==> src/rtl/rob_unit.sv <==
// 8-entry reorder buffer: in-order allocate, out-of-order CDB completion, in-order retire.
// Optional ROB_FLUSH_EN macro adds a flush input that discards all in-flight entries.
module rob_unit #(
   parameter int unsigned DEPTH  = 8,
   parameter int unsigned IDX_W  = 3,
   parameter int unsigned DATA_W = 16,
   parameter int unsigned REG_W  = 4
) (
   input  logic              clk1,
   input  logic              rst_n,
`ifdef ROB_FLUSH_EN
   input  logic              flush,
`endif
   input  logic              alloc_valid,
   input  logic [3:0]        alloc_func,
   input  logic [REG_W-1:0]  alloc_rd,
   output logic              alloc_ready,
   output logic [IDX_W-1:0]  alloc_tag,
   input  logic              cdb_valid,
   input  logic [IDX_W-1:0]  cdb_tag,
   input  logic [DATA_W-1:0] cdb_data,
   input  logic [IDX_W-1:0]  look_tag_a,
   output logic              look_rdy_a,
   output logic [DATA_W-1:0] look_data_a,
   input  logic [IDX_W-1:0]  look_tag_b,
   output logic              look_rdy_b,
   output logic [DATA_W-1:0] look_data_b,
   output logic              commit_valid,
   output logic              commit_we,
   output logic [REG_W-1:0]  commit_rd,
   output logic [IDX_W-1:0]  commit_tag,
   output logic [DATA_W-1:0] commit_data,
   output logic [IDX_W:0]    count,
   output logic              empty,
   output logic              full
);

   localparam logic [IDX_W:0] FullCnt = (IDX_W+1)'(DEPTH);

   logic              busy_q  [DEPTH];
   logic              ready_q [DEPTH];
   logic [3:0]        func_q  [DEPTH];
   logic [REG_W-1:0]  rd_q    [DEPTH];
   logic [DATA_W-1:0] data_q  [DEPTH];

   logic [IDX_W-1:0]  head_q, tail_q;
   logic [IDX_W:0]    count_q;
   logic              commit_valid_q, commit_we_q;
   logic [REG_W-1:0]  commit_rd_q;
   logic [IDX_W-1:0]  commit_tag_q;
   logic [DATA_W-1:0] commit_data_q;

   logic flush_int, alloc_fire, cdb_fire, commit_fire;

`ifdef ROB_FLUSH_EN
   assign flush_int = flush;
`else
   assign flush_int = 1'b0;
`endif

   // Full check deliberately ignores a same-cycle commit.
   assign alloc_ready = (count_q != FullCnt) && !flush_int;
   assign alloc_tag   = tail_q;
   assign alloc_fire  = alloc_valid && alloc_ready;
   assign cdb_fire    = cdb_valid && busy_q[cdb_tag] && !ready_q[cdb_tag];
   assign commit_fire = busy_q[head_q] && ready_q[head_q];

   assign count        = count_q;
   assign empty        = (count_q == '0);
   assign full         = (count_q == FullCnt);
   assign commit_valid = commit_valid_q;
   assign commit_we    = commit_we_q;
   assign commit_rd    = commit_rd_q;
   assign commit_tag   = commit_tag_q;
   assign commit_data  = commit_data_q;

   // Stores and branches do not write the register bank.
   function automatic logic writes_reg(input logic [3:0] func);
      return !(func inside {4'b0101, 4'b0110, 4'b0111});
   endfunction

   // Operand lookup with same-cycle CDB bypass taking precedence over stored data.
   always_comb begin
      look_rdy_a  = 1'b0;
      look_data_a = '0;
      if (busy_q[look_tag_a]) begin
         if (cdb_valid && cdb_tag == look_tag_a) begin
            look_rdy_a  = 1'b1;
            look_data_a = cdb_data;
         end else if (ready_q[look_tag_a]) begin
            look_rdy_a  = 1'b1;
            look_data_a = data_q[look_tag_a];
         end
      end
   end

   always_comb begin
      look_rdy_b  = 1'b0;
      look_data_b = '0;
      if (busy_q[look_tag_b]) begin
         if (cdb_valid && cdb_tag == look_tag_b) begin
            look_rdy_b  = 1'b1;
            look_data_b = cdb_data;
         end else if (ready_q[look_tag_b]) begin
            look_rdy_b  = 1'b1;
            look_data_b = data_q[look_tag_b];
         end
      end
   end

   always_ff @(posedge clk1) begin
      if (!rst_n) begin
         head_q         <= '0;
         tail_q         <= '0;
         count_q        <= '0;
         commit_valid_q <= 1'b0;
         commit_we_q    <= 1'b0;
         commit_rd_q    <= '0;
         commit_tag_q   <= '0;
         commit_data_q  <= '0;
         for (int i = 0; i < DEPTH; i++) begin
            busy_q[i]  <= 1'b0;
            ready_q[i] <= 1'b0;
         end
      end else if (flush_int) begin
         head_q         <= '0;
         tail_q         <= '0;
         count_q        <= '0;
         commit_valid_q <= 1'b0;
         for (int i = 0; i < DEPTH; i++) begin
            busy_q[i]  <= 1'b0;
            ready_q[i] <= 1'b0;
         end
      end else begin
         commit_valid_q <= commit_fire;
         if (commit_fire) begin
            commit_we_q     <= writes_reg(func_q[head_q]);
            commit_rd_q     <= rd_q[head_q];
            commit_tag_q    <= head_q;
            commit_data_q   <= data_q[head_q];
            busy_q[head_q]  <= 1'b0;
            ready_q[head_q] <= 1'b0;
            head_q          <= head_q + IDX_W'(1);
         end
         if (cdb_fire) begin
            data_q[cdb_tag]  <= cdb_data;
            ready_q[cdb_tag] <= 1'b1;
         end
         if (alloc_fire) begin
            busy_q[tail_q]  <= 1'b1;
            ready_q[tail_q] <= 1'b0;
            func_q[tail_q]  <= alloc_func;
            rd_q[tail_q]    <= alloc_rd;
            tail_q          <= tail_q + IDX_W'(1);
         end
         count_q <= count_q + (IDX_W+1)'(alloc_fire) - (IDX_W+1)'(commit_fire);
      end
   end

endmodule

==> config.mk <==
export PLATFORM = ihp-sg13g2
export DESIGN_NAME = rob_unit
export DESIGN_NICKNAME = d
export VERILOG_FILES = /design/src/rtl/rob_unit.sv
export SDC_FILE = /design/constraint.sdc
export NUM_CORES = 1
export LEC_CHECK = 0
export ABC_AREA = 1
export CAP_MARGIN = 0
export CELL_PAD_IN_SITES_DETAIL_PLACEMENT = 1
export CELL_PAD_IN_SITES_GLOBAL_PLACEMENT = 2
export CORE_MARGIN = 24
export CORE_UTILIZATION = 33
export CTS_BUF_LIST = sg13g2_buf_8
export DETAILED_ROUTE_END_ITERATION = 12
export DONT_BUFFER_PORTS = 1
export PLACE_DENSITY_LB_ADDON = 0.12
export SLEW_MARGIN = 40
export SYNTH_ARGS = -nofsm -noshare
export SYNTH_HDL_FRONTEND = slang
export SYNTH_SLANG_ARGS = --single-unit
export TNS_END_PERCENT = 50
==> constraint.sdc <==
create_clock -name clk1 -period 2.3 [get_ports clk1]
set_clock_uncertainty 0.2 [all_clocks]
set_input_delay 0 -clock clk1 [delete_from_list [all_inputs] [get_ports clk1]]
set_output_delay 0 -clock clk1 [all_outputs]
set_load 0.02 [all_outputs]
==> results of run 1 <==
-- cells in the final DEF, fill, tap and decap left out, types with 3 or more instances in the layout --
master / count
inv_2: 8
and2_1: 5
nand2b_1: 7
o21ai_1: 371
a21oi_1: 263
buf_2: 32
inv_8: 3
nand4_1: 9
buf_1: 141
dfrbpq_1: 243
dfrbpq_2: 3
nand3_1: 65
nor2_2: 6
tiehi: 246
xor2_1: 5
nor2_1: 89
nor3_1: 18
nand2_1: 180
nor4_1: 5
buf_8: 43
inv_1: 147
or2_1: 3
buf_4: 8
dlygate4sd3_1: 79
a221oi_1: 30
nor3_2: 5
a21o_1: 65
a22oi_1: 42
nand2_2: 63
nor2b_1: 10
-- cells by family (layout without fill, tap and decap cells) --
| kind of cell | count (synthesis) | after routing |
|---|---|---|
| xor+xnor | 6 | 6 |
| mux | 1 | 1 |
| buf+inv | 304 | 463 |
| flops | 246 | 246 |
| other cells | 1 | 246 |
| simple gates | 469 | 469 |
| compound gates | 773 | 773 |
-- worst max path at each step --
stage,slack [ps],endpoint,start
2_1_floorplan,630,func_q[4][0]$_DFFE_PP_,count[2]$_SDFF_PN0_
3_3_place_gp,170,data_q[5][15]$_DFFE_PP_,ready_q[7]$_SDFF_PP0_
3_5_place_dp,130,data_q[5][1]$_DFFE_PP_,ready_q[7]$_SDFF_PP0_
4_1_cts,7,count[3]$_SDFF_PN0_,register
5_1_grt,-1,data_q[5][0]$_DFFE_PP_,cdb_tag[0]
6_report,70,data_q[3][11]$_DFFE_PP_,cdb_tag[0]
-- state kept, by name, indices dropped and copies added (netlist names), named ones only --
| name | flops |
|---|---|
| ready_q | 8 |
| count | 4 |
| head_q | 3 |
| commit_we | 1 |
| alloc_tag | 3 |
| busy_q | 8 |
| commit_valid | 1 |
| commit_tag | 3 |
| commit_rd | 4 |
| data_q | 128 |
| commit_data | 16 |
| func_q | 32 |
| rd_q | 32 |
-- area by class of cell --
cell class	instances	share of cell area [%]
sequential	246	40.1
multi-input combinational	1249	38.5
timing repair buffer	262	9.20
tie	246	5.93
clock buffer	41	3.21
inverter	156	2.98
clock inverter	4	0.121
-- routing by layer --
metal | track usage (%) | vias to the layer above | routed length, um
Metal5 | 0 | - | 0
Metal4 | 0.212 | 0 | 2260
Metal3 | 15.7 | 271 | 35900
Metal2 | 23.1 | 6728 | 41900
Metal1 | - | 6950 | -
-- stage by stage --
stage / area [sq um] / power, mW / hold WS (ps)
after floorplan: 28000 / 7.64 / -101
after global placement: 27700 / 7.91 / -94.9
after detailed placement: 27700 / 7.95 / -89.8
after CTS: 30000 / 10.6 / 2.59
after global routing: 30100 / 11.0 / 21.6
final: 30100 / 10.6 / -9.02
-- what timing repair did --
item                                   in CTS  in global routing
setup buffers                               0                  5
endpoints found under the hold margin     260                  0
hold buffers                               79                  0
resized for setup                           0                 12
setup endpoints to repair                   0                 36
-- power groups by stage --
| stage | combinational, mW | clock (mW) | sequential [mW] |
|---|---|---|---|
| global route | 1.30 | 2.76 | 6.90 |
| finish | 1.15 | 2.57 | 6.85 |
| CTS | 1.14 | 2.60 | 6.85 |
| global placement | 1.01 | 0 | 6.91 |
| detailed placement | 1.04 | 0 | 6.92 |
| floorplan | 0.834 | 0 | 6.80 |
==> impl_metrics.json, run 1 <==
{
  "cp_slowest_cell": "dlygate4sd3_1",
  "clk_pin_slew_ps": 30,
  "yosysTopAreaCellShare_pct": 46.0,
  "hold_slack_ps": -9.02,
  "dpl.hpwl_um": 58700,
  "ys_seq_elements": 246,
  "ys_seq_area_share_pct": 46.0,
  "power.leakage_nw": 2900,
  "ir_worst_vdd_mv": 17.9,
  "cts_root_buffer": "buf_8",
  "r2r_slack_ps": 120,
  "synth_xor_area_share_pct": 0.332,
  "synth-simple-area-share_pct": 15.1,
  "outcome": "finished, violations left",
  "ys_top_cells_by_count": "371 x o21ai_1, 264 x a21oi_1, 246 x dfrbpq_1, 180 x nand2_1, 147 x inv_1",
  "cts_tree": "done",
  "wl_um": 80000,
  "htree_levels": 3,
  "synth_most_common_cell": "o21ai_1",
  "numCtsBuffers": 41,
  "crit_chain": "dlygate4sd3_1 -> nor3_2 -> a22oi_1 -> nand4_1 -> nor4_2 -> dlygate4sd3_1 -> nand3_1 -> buf_4 -> buf_4 -> buf_1 -> o21ai_1",
  "worstSetupPathDepth": 11,
  "swShare_pct": 21.0,
  "syn_to_final_growth_pct": 14.8,
  "fin_nets": 2239,
  "end_kind": "register",
  "clk_latency_ps": 310,
  "diodes": 0,
  "yosysWarnings": 1,
  "min_period_ps": 2230,
  "synthCells": 1800,
  "max-clock-path-buffers": 3,
  "min_path_type": "in -> out",
  "num_vias": 13900,
  "seqCellArea_sq_um": 12100,
  "synth_comb_area_leader": "compound AO/OA/AOI/OAI gates",
  "grt_start_max_net_pins": 71,
  "cp_data_required_time_ps": 2270,
  "multi_input_area_sq_um": 11600,
  "synth_compound_area_share_pct": 28.6,
  "dr.pass1.iters": 5,
  "slew_headroom_pct": 74.9,
  "grt_pass1_vias": 14500,
  "grt_antenna_before_repair": 0,
  "fin_cells": 2204,
  "grt_pass1_wl_um": 116000,
  "worst-path-max-fanout": 8,
  "max_freq_mhz": 448,
  "min_from": "cdb_data[7]",
  "drc": 0,
  "ant_nets": 0,
  "finalHoldViolCount": 2,
  "netlist_top_cells_area": "dfrbpq_1 46%, o21ai_1 13%, a21oi_1 9.1%, nand2_1 5.0%, a21o_1 3.1%",
  "switchingPower_mw": 2.22,
  "place_inst": 2071,
  "post-route-period-util_pct": 96.9,
  "grt_usage_pct": 9.55,
  "powerDensity_nw_per_um2": 351,
  "path_class": "in -> reg",
  "min_path_cells": 2,
  "nWellTaps": 0,
  "dieArea_sq_um": 109000,
  "synth_area_leader_cell": "dfrbpq_1",
  "fp.dieW_um": 330,
  "finalSetupTns_ps": 0,
  "clock_sinks": 246,
  "via_per_inst": 6.33,
  "clockPowerShare_pct": 24.4,
  "fp.dieH_um": 330,
  "critPathMaxStageDelay_ps": 490,
  "crit_family": "buffers and inverters",
  "setup-violations-final": 0,
  "utilization_pct": 38.7,
  "max-cap-violations": 0,
  "final.fill_count": 5673,
  "intPower_mw": 8.34,
  "seq_power_share_pct": 64.8,
  "reg2reg_to": "commit_data[4]$_SDFFE_PN0P_",
  "start_util_pct": 33.7,
  "synth_ff_type": "dfrbpq_1",
  "worst_setup_path_start_kind": "primary input",
  "wl_per_cell_um": 36.3,
  "drt-initial-drc-count": 795,
  "dpl_worst_slack_ps": 130,
  "path_buf_inv": 5,
  "layout_setup_ws_ps": 70.3,
  "hold_end": "look_data_a[7]",
  "report.final.slew_viol_count": 0,
  "crit_arrival_ps": 2190,
  "core_sq_um": 77700,
  "reg2regPathDepth": 10,
  "tightest_slew_ps": 630,
  "core.rowCount": 73,
  "grt.overflow.total": 0,
  "p_comb_share_pct": 10.8,
  "pin_count": 106,
  "muxShareOfSynthArea_pct": 0.0692,
  "syn_area_per_cell_sq_um": 14.6,
  "drive_gt1_share_pct": 8.03,
  "violations": "negative hold slack",
  "place.gp.congestion": 0.468,
  "ys_types": 35,
  "syn_area_sq_um": 26200,
  "drv_fanout": 0,
  "port_buffers": 0
}
Power figures use the tool's default switching activity.
==> run 2, diff against run 1 <==
--- a/config.mk
+++ b/config.mk
@@ -9,6 +9,7 @@
 export CAP_MARGIN = 0
 export CELL_PAD_IN_SITES_DETAIL_PLACEMENT = 1
 export CELL_PAD_IN_SITES_GLOBAL_PLACEMENT = 2
+export CORE_ASPECT_RATIO = 1.1
 export CORE_MARGIN = 24
 export CORE_UTILIZATION = 33
 export CTS_BUF_LIST = sg13g2_buf_8
==> run 2 against run 1 <==
The flow now finishes without violations; final area rose by 0.16%; via count about the same; clock-buffer cell count unchanged; clock power shrank 2%; power is 0.67% lower; critical path depth shrank 1; final cell count rose by 0.14%; combinational power about the same; worst hold slack improved by 23 ps; setup slack lost 9.4 ps; sequential power is essentially flat; wire length shrank 0.34%.
==> impl_metrics.json, run 2 (synthesis results as in run 1) <==
{
  "outcome": "finished, final reports clean",
  "final.fill_count": 5719,
  "grt_pass1_wl_um": 115000,
  "num_vias": 14000,
  "fp.dieH_um": 344,
  "grt_antenna_before_repair": 0,
  "largest_register_ffs": 128,
  "core.rowCount": 77,
  "min_path_cells": 3,
  "grt.overflow.total": 0,
  "drc": 0,
  "final_common_cell": "o21ai_1",
  "fp.dieW_um": 317,
  "setup-violations-final": 0,
  "dpl_worst_slack_ps": 245,
  "multi_input_area_sq_um": 11600,
  "grt_usage_pct": 9.52,
  "most-common-layout-cells": "371 x o21ai_1, 263 x a21oi_1, 246 x tiehi",
  "min_path_type": "in -> reg",
  "crit_chain": "inv_4 -> nand3_1 -> nand3_1 -> nand3_1 -> nand2_2 -> buf_2 -> o21ai_1 -> dlygate4sd3_1 -> nor2_1 -> dlygate4sd3_1",
  "hold_slack_ps": 14.2,
  "drive_gt1_share_pct": 7.79,
  "ir_worst_vdd_mv": 15.2,
  "worst-path-max-fanout": 8,
  "path_buf_inv": 4,
  "min_period_ps": 2240,
  "ant_nets": 0,
  "place.gp.congestion": 0.489,
  "syn_to_final_growth_pct": 15.0,
  "clk_latency_ps": 310,
  "post-route-period-util_pct": 97.4,
  "powerDensity_nw_per_um2": 348,
  "diodes": 0,
  "finalSetupTns_ps": 0,
  "end_kind": "register",
  "dieArea_sq_um": 109000,
  "power.leakage_nw": 2910,
  "cts_root_buffer": "buf_8",
  "finalHoldViolCount": 0,
  "max-cap-violations": 0,
  "reg2regPathDepth": 10,
  "max_freq_mhz": 447,
  "core_sq_um": 78100,
  "dpl.hpwl_um": 59700,
  "wl_metal2_um": 43500,
  "top_regs": "data_q (128), func_q (32), rd_q (32)",
  "drv_fanout": 0,
  "critPathMaxStageDelay_ps": 410,
  "cts_tree": "done",
  "via_per_inst": 6.33,
  "report.final.slew_viol_count": 0,
  "nWellTaps": 0,
  "htree_levels": 3,
  "place_inst": 2072,
  "clock_sinks": 246,
  "wl_um": 79800,
  "numCtsBuffers": 40,
  "slew_headroom_pct": 81.1,
  "max-clock-path-buffers": 3,
  "cp_slowest_cell": "dlygate4sd3_1",
  "crit_arrival_ps": 2220,
  "finalPower_mw": 10.5,
  "fin_nets": 2243,
  "worstSetupPathDepth": 10,
  "layout_setup_ws_ps": 60.9,
  "drt-initial-drc-count": 870,
  "rsz0062_at_grt": "yes",
  "fin_cells": 2207,
  "port_buffers": 0,
  "crit_family": "buffers and inverters",
  "worst_setup_path_start_kind": "register",
  "grt_pass1_vias": 14200,
  "regMostFlops": "data_q",
  "cp_data_required_time_ps": 2290,
  "dr.pass1.iters": 5,
  "start_util_pct": 33.6,
  "grt_start_max_net_pins": 71,
  "clk_pin_slew_ps": 30,
  "wl_metal4_um": 2070,
  "path_class": "reg -> reg",
  "tightest_slew_ps": 475,
  "path_common_cell": "nand3_1",
  "wl_per_cell_um": 36.1,
  "top_layer_used": "Metal4",
  "seqCellArea_sq_um": 12100,
  "wl_metal3_um": 34200,
  "pin_count": 106
}
-- run 2: cell count changes in the layout (fill, tap and decap cells not counted), sizes merged --
cell	change
inv	-2
dlygate4sd3	-1
buf	+6
-- run 2: routing by layer --
layer	GRT usage, %	vias up
Metal1	-	6962
Metal2	24.1	6729
Metal3	14.7	269
Metal4	0.160	0
Metal5	0	-
-- run 2: area by class of cell --
type	instances	share of cell area (%)
flip-flops and latches	246	40.0
multi-input cells	1249	38.5
repair buffers	267	9.36
tie cells	246	5.92
clock buffers	41	3.21
inverters	156	2.99
clock inverters	2	0.0361
-- run 2: path summary, 6_finish.rpt --
check | start | end | slack (ps)
hold reg to reg | rd_q[5][0]$_DFFE_PP_ | rd_q[5][0]$_DFFE_PP_ | 90
setup reg to reg | register | commit_data[5]$_SDFFE_PN0P_ | 60
hold / removal | rst_n | commit_data[14]$_SDFFE_PN0P_ | 10
setup / recovery | register | commit_data[5]$_SDFFE_PN0P_ | 60
-- run 2: repair_timing --
action,CTS,global route
hold endpoints to repair,268,0
hold buffers,78,0
gates resized for setup,0,15
endpoints found under the setup margin,0,48
setup buffers,0,12
-- run 2: tightest hold or removal path: stages --
cell	delay (ps)
o21ai_1	40
dlygate4sd3_1	390
a21oi_1	40
-- run 2: power by group --
part | total (mW) | switching, mW | internal (mW)
clock | 2.51 | 1.19 | 1.32
sequential | 6.85 | 0.285 | 6.56
combinational | 1.14 | 0.694 | 0.444
-- run 2: through the flow --
| stage | area [sq um] | util (%) |
|---|---|---|
| after floorplan | 28000 | - |
| after global placement | 27700 | 35.5 |
| after detailed placement | 27700 | 35.5 |
| after CTS | 30000 | 38.4 |
| after global routing | 30100 | 38.6 |
| final | 30100 | 38.6 |
==> run 3, diff against run 2 <==
--- a/config.mk
+++ b/config.mk
@@ -15,6 +15,7 @@
 export CTS_BUF_LIST = sg13g2_buf_8
 export DETAILED_ROUTE_END_ITERATION = 12
 export DONT_BUFFER_PORTS = 1
+export MAX_ROUTING_LAYER = Metal4
 export PLACE_DENSITY_LB_ADDON = 0.12
 export SLEW_MARGIN = 40
 export SYNTH_ARGS = -nofsm -noshare
==> run 3 against run 2 <==
Clock power about the same; power about the same; die area unchanged; combinational power about the same; sequential power about the same; final area unchanged; non-clock buffer count unchanged; worst hold slack worse by 7.0 ps; via count up 0.41%; flip-flop and latch count unchanged; global-route usage up 3.6 points; utilization unchanged; highest routed layer unchanged.
==> impl_metrics.json, run 3 (synthesis results as in run 1) <==
{
  "outcome": "finished, final reports clean",
  "layout_setup_ws_ps": 90.9,
  "fp.dieH_um": 344,
  "swShare_pct": 20.7,
  "syn_to_final_growth_pct": 15.0,
  "grt_start_max_net_pins": 71,
  "place.gp.congestion": 0.601,
  "drc": 0,
  "max_freq_mhz": 453,
  "clk_latency_ps": 310,
  "fin_cells": 2207,
  "start_util_pct": 33.6,
  "finalHoldViolCount": 0,
  "diodes": 0,
  "place_area_sq_um": 27700,
  "max-clock-path-buffers": 3,
  "dpl_worst_slack_ps": 245,
  "drv_fanout": 0,
  "drt-initial-drc-count": 832,
  "ir_worst_vdd_mv": 15.1,
  "worst_setup_path_start_kind": "register",
  "numCtsBuffers": 40,
  "p_comb_share_pct": 10.9,
  "dpl.hpwl_um": 59700,
  "tightest_slew_ps": 501,
  "rsz0062_at_grt": "yes",
  "max-cap-violations": 0,
  "finalSetupTns_ps": 0,
  "cts_tree": "done",
  "final_common_cell": "o21ai_1",
  "grt_antenna_before_repair": 0,
  "path_class": "reg -> reg",
  "post-route-period-util_pct": 96.0,
  "clockPowerShare_pct": 24.0,
  "intPower_mw": 8.32,
  "drive_gt1_share_pct": 7.79,
  "min_path_type": "in -> reg",
  "dr.pass1.iters": 5,
  "core_sq_um": 78100,
  "setup-violations-final": 0,
  "largest_register_ffs": 128,
  "slew_headroom_pct": 80.0,
  "wl_um": 79800,
  "most-common-layout-cells": "371 x o21ai_1, 263 x a21oi_1, 246 x tiehi",
  "clk_pin_slew_ps": 30,
  "via_per_inst": 6.35,
  "htree_levels": 3,
  "grt_pass1_wl_um": 115000,
  "switchingPower_mw": 2.18,
  "report.final.slew_viol_count": 0,
  "ant_nets": 0,
  "worst-path-max-fanout": 8,
  "min_period_ps": 2210,
  "port_buffers": 0,
  "seq_power_share_pct": 65.2,
  "top_regs": "data_q (128), func_q (32), rd_q (32)",
  "wl_per_cell_um": 36.2,
  "finalPower_mw": 10.5,
  "grt.overflow.total": 0,
  "end_kind": "register",
  "powerDensity_nw_per_um2": 348,
  "core.rowCount": 77,
  "pin_count": 106,
  "power.leakage_nw": 2910,
  "dieArea_sq_um": 109000,
  "final.fill_count": 5719,
  "place_inst": 2072,
  "grt_usage_pct": 13.1,
  "nWellTaps": 0,
  "utilization_pct": 38.6,
  "crit_arrival_ps": 2200,
  "cp_data_required_time_ps": 2290,
  "fin_nets": 2243,
  "hold_slack_ps": 7.20,
  "stdcell_area_sq_um": 30100,
  "clock_sinks": 246,
  "cts_root_buffer": "buf_8",
  "fp.dieW_um": 317,
  "num_vias": 14000,
  "regMostFlops": "data_q",
  "r2r_slack_ps": 90,
  "grt_pass1_vias": 14200
}
run 3: cell counts in the layout (fill, tap and decap cells not counted):
No cell type changed its count.
run 3: worst max-delay path, cell delays in order, from the launching register on:
cell and delay, ps:
dfrbpq_1 270, inv_1 140, nand3_1 80, nand3_1 180, nand2_2 120, buf_2 170
o21ai_1 80, dlygate4sd3_1 410, nor2_1 70, dlygate4sd3_1 380
run 3: cell type report:
class | count | area (sq um) | share of cell area, %
Clock buffer | 41 | 967 | 3.21
Multi-Input combinational cell | 1249 | 11600 | 38.5
Tie cell | 246 | 1790 | 5.92
Clock inverter | 2 | 10.9 | 0.0361
Timing Repair Buffer | 267 | 2820 | 9.36
Sequential cell | 246 | 12100 | 40.0
Inverter | 156 | 900 | 2.99
run 3: final timing paths:
path	end	start	depth (start not counted)
worst max-delay path	commit_data[5]$_SDFFE_PN0P_	register	9
worst min-delay path	commit_data[14]$_SDFFE_PN0P_	rst_n	3
worst max register to register	commit_data[5]$_SDFFE_PN0P_	register	9
worst min register to register	rd_q[5][0]$_DFFE_PP_	rd_q[5][0]$_DFFE_PP_	2
run 3: what timing repair did:
item | CTS | global route
setup buffers | 0 | 12
endpoints found under the hold margin | 268 | 0
setup endpoints to repair | 0 | 51
resized for setup | 0 | 15
hold buffers | 78 | 0
run 3: power by group through the flow:
stage	combinational, mW	clock, mW	sequential, mW
2_1_floorplan	0.834	0	6.80
4_1_cts	1.12	2.54	6.85
6_report	1.14	2.52	6.85
3_3_place_gp	1.00	0	6.90
5_1_grt	1.30	2.71	6.89
3_5_place_dp	1.03	0	6.91
run 3: metal layers:
| layer | share of wire [%] | GRT usage (%) | vias to the layer above | routed length (um) |
|---|---|---|---|---|
| Metal5 | 0 | - | - | 0 |
| Metal4 | 2.4 | 0.0975 | 0 | 1930 |
| Metal3 | 43 | 14.7 | 264 | 34300 |
| Metal1 | - | - | 6960 | - |
| Metal2 | 55 | 24.2 | 6793 | 43600 |
